## src/rtl/mem_arbiter.sv

```systemverilog
// mem_arbiter: shares one val/rdy memory port between the instruction-fetch
// requester (imem) and the data requester (dmem). Allows one outstanding
// transaction and routes each response back to whoever issued the request.
//
// Build option: define MEM_ARBITER_ROUND_ROBIN_EN to alternate the grant when
// both requesters contend. Left undefined, dmem always beats imem.
//
// state  | meaning
// IDLE   | nothing outstanding, arbitrating and presenting a request
// WAIT_I | fetch request accepted by memory, waiting for its response
// WAIT_D | data request accepted by memory, waiting for its response
module mem_arbiter #(
  parameter int ADDR_W = 32,
  parameter int DATA_W = 32
) (
  input  logic              clk,
  input  logic              rst,

  input  logic              imemreq_val,
  output logic              imemreq_rdy,
  input  logic [ADDR_W-1:0] imemreq_addr,
  output logic              imemresp_val,
  output logic [DATA_W-1:0] imemresp_data,

  input  logic              dmemreq_val,
  output logic              dmemreq_rdy,
  input  logic              dmemreq_type,
  input  logic [ADDR_W-1:0] dmemreq_addr,
  input  logic [DATA_W-1:0] dmemreq_wdata,
  output logic              dmemresp_val,
  output logic [DATA_W-1:0] dmemresp_data,

  output logic              memreq_val,
  input  logic              memreq_rdy,
  output logic              memreq_type,
  output logic [ADDR_W-1:0] memreq_addr,
  output logic [DATA_W-1:0] memreq_wdata,
  input  logic              memresp_val,
  input  logic [DATA_W-1:0] memresp_data,

  output logic              busy,
  output logic              err
);

  typedef enum logic [1:0] {
    IDLE   = 2'd0,
    WAIT_I = 2'd1,
    WAIT_D = 2'd2
  } state_t;

  state_t state;
  logic   err_q;
  logic   in_idle;
  logic   grant_d;
  logic   fire;

`ifdef MEM_ARBITER_ROUND_ROBIN_EN
  // 1 means dmem received the most recent grant; reset to imem so dmem takes the first tie
  logic   last_grant;

  // Grant selection: on a tie, favour whoever did not win last time
  always_comb begin
    if (dmemreq_val && imemreq_val) begin
      grant_d = ~last_grant;
    end else begin
      grant_d = dmemreq_val;
    end
  end
`else
  // Grant selection: fixed priority, dmem ahead of imem
  always_comb begin
    grant_d = dmemreq_val;
  end
`endif

  // Request mux, handshakes and response routing; all valids/readies held low during reset
  always_comb begin
    in_idle    = (state == IDLE) && !rst;
    memreq_val = in_idle && (imemreq_val || dmemreq_val);
    fire       = memreq_val && memreq_rdy;

    if (grant_d) begin
      memreq_type  = dmemreq_type;
      memreq_addr  = dmemreq_addr;
      memreq_wdata = dmemreq_wdata;
    end else begin
      memreq_type  = 1'b0;
      memreq_addr  = imemreq_addr;
      memreq_wdata = '0;
    end

    dmemreq_rdy = in_idle && dmemreq_val && grant_d && memreq_rdy;
    imemreq_rdy = in_idle && imemreq_val && !grant_d && memreq_rdy;

    // Response data is shared; only the owner's valid is raised
    imemresp_data = memresp_data;
    dmemresp_data = memresp_data;
    imemresp_val  = !rst && (state == WAIT_I) && memresp_val;
    dmemresp_val  = !rst && (state == WAIT_D) && memresp_val;

    busy = !rst && (state != IDLE);
    err  = err_q && !rst;
  end

  // Transaction sequencing, sticky error for orphan responses, tie-break history
  always_ff @(posedge clk) begin
    if (rst) begin
      state <= IDLE;
      err_q <= 1'b0;
`ifdef MEM_ARBITER_ROUND_ROBIN_EN
      last_grant <= 1'b0;
`endif
    end else begin
      case (state)
        IDLE: begin
          // A response with nothing outstanding (e.g. one orphaned by reset) is dropped
          if (memresp_val) begin
            err_q <= 1'b1;
          end
          if (fire) begin
            state <= grant_d ? WAIT_D : WAIT_I;
`ifdef MEM_ARBITER_ROUND_ROBIN_EN
            last_grant <= grant_d;
`endif
          end
        end
        WAIT_I, WAIT_D: begin
          if (memresp_val) begin
            state <= IDLE;
          end
        end
        default: state <= IDLE;
      endcase
    end
  end

endmodule

```

## config.mk

```make
export PLATFORM = asap7
export DESIGN_NAME = mem_arbiter
export DESIGN_NICKNAME = d
export VERILOG_FILES = /design/src/rtl/mem_arbiter.sv
export SDC_FILE = /design/constraint.sdc
export NUM_CORES = 1
export LEC_CHECK = 0
export BUFFER_PORTS_ARGS = -buffer_cell BUFx2_ASAP7_75t_R
export CAP_MARGIN = 30
export CORE_UTILIZATION = 24
export CORNER = TC
export DETAILED_ROUTE_END_ITERATION = 8
export GPL_TIMING_DRIVEN = 0
export HOLD_SLACK_MARGIN = 12.0
export MAX_ROUTING_LAYER = M5
export PLACE_DENSITY = 0.8
export SYNTH_ARGS = -nofsm -noshare
export SYNTH_HDL_FRONTEND = slang
export SYNTH_SLANG_ARGS = --single-unit
```

## constraint.sdc

```tcl
# times in ps, capacitances in fF
create_clock -name clk -period 160 [get_ports clk]
set_input_delay 8 -clock clk [delete_from_list [all_inputs] [get_ports clk]]
set_output_delay 8 -clock clk [all_outputs]
set_load 2 [all_outputs]
```

==> impl_metrics.ini, run 1 <==
[route]
vias = 2566
dr_wl_m3_um = 327
drt_wl_total_um = 867
wl_m4_um = 172
drt-m2-wl_um = 271
drtAntennaViolNets = 0
wire_per_inst_um = 1.73
dr.pass1.iters = 2
drtIter0Drc = 23
drc_errors = 0
viasPerCell = 5.11

[worst_setup_path]
cp_slowest_stage_delay_ps = 61
r2r.worst_path.cells = 4
crit_fanout = 4
crit_arrival_ps = 188
worst_setup_path_start_kind = flop
cp_num_buf_inv = 1
ff2ff_setup_slack_ps = -5
path_class = flop to output pin
path_cells = AND3x1 -> AND4x2 -> BUFx6f
slowest_stage = DFFHQNx1
critPathTopFamily = simple AND/OR/NAND/NOR gates
r2r-start = state[0]$_SDFFE_PP0P_
required_ps = 152
worstSetupPathDepth = 3
regToRegEndpoint = state[0]$_SDFFE_PP0P_
end_kind = output pin

[power_and_ir_drop]
comb_power_share_pct = 79.4
p_per_area_nw_per_um2 = 8360
p_sw_share_pct = 36.2
p_total_mw = 0.307
switchingPower_mw = 0.111
pwr-share-seq_pct = 8.5
clkPwrFrac_pct = 12.1
ir_drop_uv = 1520
p_leak_nw = 34.3
internal_power_mw = 0.196

[floorplanning]
die-area_um2 = 107
start_util_pct = 24.9
pin_count = 271
fp.dieW_um = 10.3
core.rowCount = 30
chipHeight_um = 10.3
core_area_um2 = 66.9

[clock_network]
root_buffer = BUFx2
clk_latency_ps = 35
cts.clk_slew.worst_paths_ps = 10
htreeDepth = 1
cts.sinks = 3
cts_tree = built
cts_buffer_depth = 2
numCtsBuffers = 3

[yosys]
yosys-top-cells-count = BUFx2, AND2x2, AO21x1
yosys.cell_types.count = 16
netlist_top_cells_area = AND2x2, BUFx2, AO21x1, DFFHQNx1, AND3x1
ys.flop_type = DFFHQNx1
synth_nets = 330
postSynthCellCount = 195
synth_most_common_cell = BUFx2
synthArstFlopShare_pct = 0
ys_warn_count = 1
synth_area_leader_cell = AND2x2
yosysTopAreaCellShare_pct = 34.7
seq_area_frac_synth_pct = 5.26
synth-seq-cells = 3
syn_area_um2 = 16.6
synth.avg_cell_area_um2 = 0.0853

[timing]
fin_crit_sh_pct = 122
finalSetupViolations = 7
worst_slew_pin_slew_ps = 37.7
fin_setup_tns_ps = -150
holdWs_ps = 15.7
fin_ws_ps = -35.7
slew_headroom_pct = 88.2
rsz0062_at_grt = yes
finalHoldViolations = 0
slew_violations = 0
final.min_clock_period_ps = 196
skew_ps = 1.43
max_freq_ghz = 5.11

[job]
cap_violations = 0

[placement]
place_area_um2 = 35.7
dp_slack_ps = -13.2
gp_congestion = 0.631
io_buffer_count = 238
dp.cells = 493
dp_hpwl_um = 799

[cells_and_area]
antenna_cells = 0
nNetsFinal = 578
area_growth_pct = 121
drive_above_1_share_pct = 89.1
design_area_um2 = 36.7
post-route-util_pct = 54.8
post_layout_nonfiller_instances = 502
fill_cells = 403

[worst_hold_path]
min_from = rst
hold_depth = 3
hold_path.class = input pin to flop
min_to = err_q$_SDFFE_PP0P_

[grt]
grt_max_degree = 11
track_usage_pct = 12.0
grt_pass1_vias = 2699
grt_pass1_wl_um = 1280
grt-ovfl-total = 0

[run_status]
violations = negative setup slack
status = finished, violations left
[state kept, by name, summed over array words and instances (netlist names)]
register and cells:
err_q 1, state 2
[metal layers]
layer,part of all wire [%],GRT usage (%)
M7,0,-
M6,0,-
M4,20,8.57
M3,38,15.6
M5,11,6.46
M2,31,15.7
[placed cells by master (no fill, tap or decap)]
cell type and instances:
BUFx2 312, AND2x2 66, AO21x1 33, BUFx3 5, BUFx6f 4, AND3x1 4, INVx1 3, DFFHQNx1 3
INVx2 2, AND4x2 2, OA21x2 2, NOR2x1 2, AO32x1 1, AND4x1 1, OA211x2 1, NAND2x1 1
[worst reg2reg max path: cells and delay by family (launching register included)]
| kind | cells | stage delay [ps] |
|---|---|---|
| simple gates | 1 | 27 |
| compound gates | 1 | 26 |
| flops | 1 | 56 |
| buf+inv | 2 | 45 |
[area by class of cell]
class	instances	area, um^2	area share [%]
clock buffer	4	0.292	0.795
inverter	5	0.248	0.676
tap	60	1.75	4.77
sequential	3	0.875	2.38
timing repair buffer	243	18.0	49.0
buffer	74	5.48	14.9
multi-input combinational	113	10.0	27.4
[what timing repair did]
action,in CTS,in global routing
setup buffers,2,1
resized for setup,9,0
endpoints found under the setup margin,6,8
pin swaps,3,1
hold endpoints to repair,1,0
hold buffers,2,0
[power groups by stage]
stage / combinational (mW) / clock, mW / sequential, mW
floorplan: 0.124 / 0 / 0.0267
global placement: 0.239 / 0 / 0.0269
detailed placement: 0.241 / 0 / 0.0269
CTS: 0.245 / 0.0376 / 0.0261
global route: 0.254 / 0.0394 / 0.0262
finish: 0.244 / 0.0371 / 0.0261
[cells by family after synthesis]
| logic type | after synthesis | synth area share, % |
|---|---|---|
| buffers and inverters | 79 | 34.4 |
| AO/OA/AOI/OAI | 37 | 20.0 |
| flip-flops | 3 | 5.26 |
| AND/OR/NAND/NOR | 76 | 40.4 |
[worst max-delay path by stage]
| stage | startpoint | endpoint | slack [ps] |
|---|---|---|---|
| 2_1_floorplan | state[1]$_SDFFE_PP0P_ | state[1]$_SDFFE_PP0P_ | 4 |
| 3_3_place_gp | state[0]$_SDFFE_PP0P_ | imemreq_rdy | -12 |
| 3_5_place_dp | state[0]$_SDFFE_PP0P_ | imemreq_rdy | -13 |
| 4_1_cts | state[1]$_SDFFE_PP0P_ | imemreq_rdy | -38 |
| 5_1_grt | state[1]$_SDFFE_PP0P_ | imemreq_rdy | -43 |
| 6_report | state[1]$_SDFFE_PP0P_ | imemreq_rdy | -36 |
Power figures use the tool's default switching activity.
==> run 2: changes to the inputs <==
--- a/config.mk
+++ b/config.mk
@@ -5,15 +5,16 @@
 export SDC_FILE = /design/constraint.sdc
 export NUM_CORES = 1
 export LEC_CHECK = 0
+export ABC_AREA = 1
 export BUFFER_PORTS_ARGS = -buffer_cell BUFx2_ASAP7_75t_R
 export CAP_MARGIN = 30
-export CORE_UTILIZATION = 24
+export CORE_UTILIZATION = 26
 export CORNER = TC
 export DETAILED_ROUTE_END_ITERATION = 8
 export GPL_TIMING_DRIVEN = 0
 export HOLD_SLACK_MARGIN = 12.0
 export MAX_ROUTING_LAYER = M5
-export PLACE_DENSITY = 0.8
+export PLACE_DENSITY = 0.82
 export SYNTH_ARGS = -nofsm -noshare
 export SYNTH_HDL_FRONTEND = slang
 export SYNTH_SLANG_ARGS = --single-unit
==> impl_metrics.ini, run 2 <==
[run_status]
status = finished, violations left
violations = negative setup slack

[timing]
finalHoldViolations = 0
rsz0062_at_grt = yes
fin_ws_ps = -38.9
finalSetupViolations = 7
final.min_clock_period_ps = 199
max_freq_ghz = 5.03
fin_crit_sh_pct = 124
slew_violations = 0
worst_slew_pin_slew_ps = 47.2
fin_setup_tns_ps = -190
slew_headroom_pct = 85.2
skew_ps = 1.39

[yosys]
syn_area_um2 = 18.0
postSynthCellCount = 201
yosys-top-cells-count = AND2x2, BUFx2, AO21x1
synth.avg_cell_area_um2 = 0.0894
ys.flop_type = DFFHQNx1
synth_nets = 336
synthArstFlopShare_pct = 0
ys_warn_count = 1
seq_area_frac_synth_pct = 4.87
yosysTopAreaCellShare_pct = 32.6
netlist_top_cells_area = AND2x2, BUFx2, AO21x1, AO21x2, BUFx6f
synth_most_common_cell = AND2x2
yosys.cell_types.count = 21
synth-seq-cells = 3
synth_area_leader_cell = AND2x2

[cells_and_area]
nNetsFinal = 586
multi_input_area_um2 = 10.6
regArea_um2 = 0.875
reg_top3 = state: 2 flops, err_q: 1 flops
area_growth_pct = 112
antenna_cells = 0
largest_register_ffs = 2
drive_above_1_share_pct = 91.3
fill_cells = 391
top_register = state
post-route-util_pct = 57.1
final_cell_mix = BUFx2, AND2x2, AO21x1
final_common_cell = BUFx2

[route]
wire_per_inst_um = 1.61
drtIter0Drc = 39
drt_wl_total_um = 821
drc_errors = 0
viasPerCell = 5.01
drtAntennaViolNets = 0
dr.pass1.iters = 3
vias = 2554

[placement]
io_buffer_count = 237
gp_congestion = 0.595
dp_hpwl_um = 774

[power_and_ir_drop]
p_sw_share_pct = 35.9
p_per_area_nw_per_um2 = 8140
ir_drop_uv = 1470
p_leak_nw = 36.4
comb_power_share_pct = 80.0
switchingPower_mw = 0.111
clkPwrFrac_pct = 11.9
pwr-share-seq_pct = 8.1
internal_power_mw = 0.199

[grt]
grt_pass1_vias = 2669
track_usage_pct = 11.8
grt-ovfl-total = 0
grt_max_degree = 11
grt_pass1_wl_um = 1260

[clock_network]
root_buffer = BUFx2
cts_tree = built
clk_latency_ps = 35
cts.clk_slew.worst_paths_ps = 10
htreeDepth = 1
numCtsBuffers = 3
cts.sinks = 3
cts_buffer_depth = 2

[worst_hold_path]
hold_path.class = input pin to flop

[floorplanning]
core.rowCount = 30
pin_count = 271
chipHeight_um = 10.3
start_util_pct = 26.9
core_area_um2 = 66.9
fp.dieW_um = 10.3
die-area_um2 = 106

[worst_setup_path]
required_ps = 152
path_class = flop to output pin
crit_arrival_ps = 191
crit_fanout = 4
worst_setup_path_start_kind = flop
path_cells = NAND2x2 -> INVx2 -> NAND3x1 -> INVx1 -> BUFx3
cp_slowest_stage_delay_ps = 65
ff2ff_setup_slack_ps = -22
slowest_stage = DFFHQNx1
end_kind = output pin

[job]
cap_violations = 0
run 2: cell count changes after synthesis, sizes merged, moves of 2 or more:
| cell | previous run | this run |
|---|---|---|
| AND3 | 4 | 2 |
| AND4 | 3 | 0 |
| AOI21 | 0 | 2 |
| INV | 5 | 9 |
| OA21 | 2 | 0 |
| OR3 | 0 | 2 |
run 2: metal layers:
| layer | wire length (um) | GRT usage, % |
|---|---|---|
| M2 | 284 | 17.1 |
| M3 | 289 | 15.1 |
| M4 | 144 | 6.25 |
| M5 | 103 | 6.66 |
| M6 | 0 | - |
| M7 | 0 | - |
run 2: what timing repair did:
| action | 4_1_cts | 5_1_grt |
|---|---|---|
| setup endpoints to repair | 6 | 8 |
| setup buffers | 4 | 1 |
| resized for setup | 10 | 0 |
| endpoints found under the hold margin | 3 | 0 |
| pin swaps | 5 | 1 |
| hold buffers | 3 | 0 |
run 2: path summary, 6_finish.rpt:
path                                end                   from  cells after the start
setup / recovery            dmemreq_rdy  state[1]$_SDFFE_PP0P_                      5
hold / removal    state[0]$_SDFFE_PP0P_            memresp_val                      4
setup reg to reg  state[1]$_SDFFE_PP0P_  state[0]$_SDFFE_PP0P_                      6
hold reg to reg      err_q$_SDFFE_PP0P_     err_q$_SDFFE_PP0P_                      2
run 2: area by class of cell:
cell class	instances	area share (%)
sequential	3	2.29
inverter	9	1.22
buffer	75	16.0
clock buffer	4	0.764
tap	60	4.58
multi-input combinational	114	27.8
timing repair buffer	245	47.3
run 2: cell families after synthesis:
| kind of cell | after synthesis | share of synthesized area, % |
|---|---|---|
| flip-flops | 3 | 4.87 |
| buffers and inverters | 84 | 36.3 |
| AND/OR/NAND/NOR | 78 | 39.5 |
| AO/OA/AOI/OAI | 36 | 19.3 |
run 2: power groups by stage:
stage	registers [mW]	clock network, mW	logic (mW)
after floorplan	0.0255	0	0.132
after global placement	0.0255	0	0.244
after detailed placement	0.0256	0	0.246
after CTS	0.0250	0.0376	0.251
after global routing	0.0250	0.0396	0.260
final	0.0250	0.0371	0.249
run 2: critical path: cells and delay by family (launching register included):
family        cells  cell delay (ps)
flops             1               65
simple gates      2               45
buf+inv           3               45
run 2: through the flow:
| stage | hold slack [ps] | power [mW] | instance area, um^2 | instances | setup WS (ps) |
|---|---|---|---|---|---|
| 6_report | 20.1 | 0.311 | 38.2 | 510 | -38.9 |
| 3_3_place_gp | 22.5 | 0.270 | 37.0 | 498 | -11.1 |
| 5_1_grt | 20.8 | 0.324 | 38.2 | 510 | -49.3 |
| 2_1_floorplan | 20.7 | 0.158 | 18.0 | 201 | 10.9 |
| 4_1_cts | 19.5 | 0.313 | 38.1 | 509 | -40.3 |
| 3_5_place_dp | 23.1 | 0.272 | 37.0 | 498 | -12.4 |
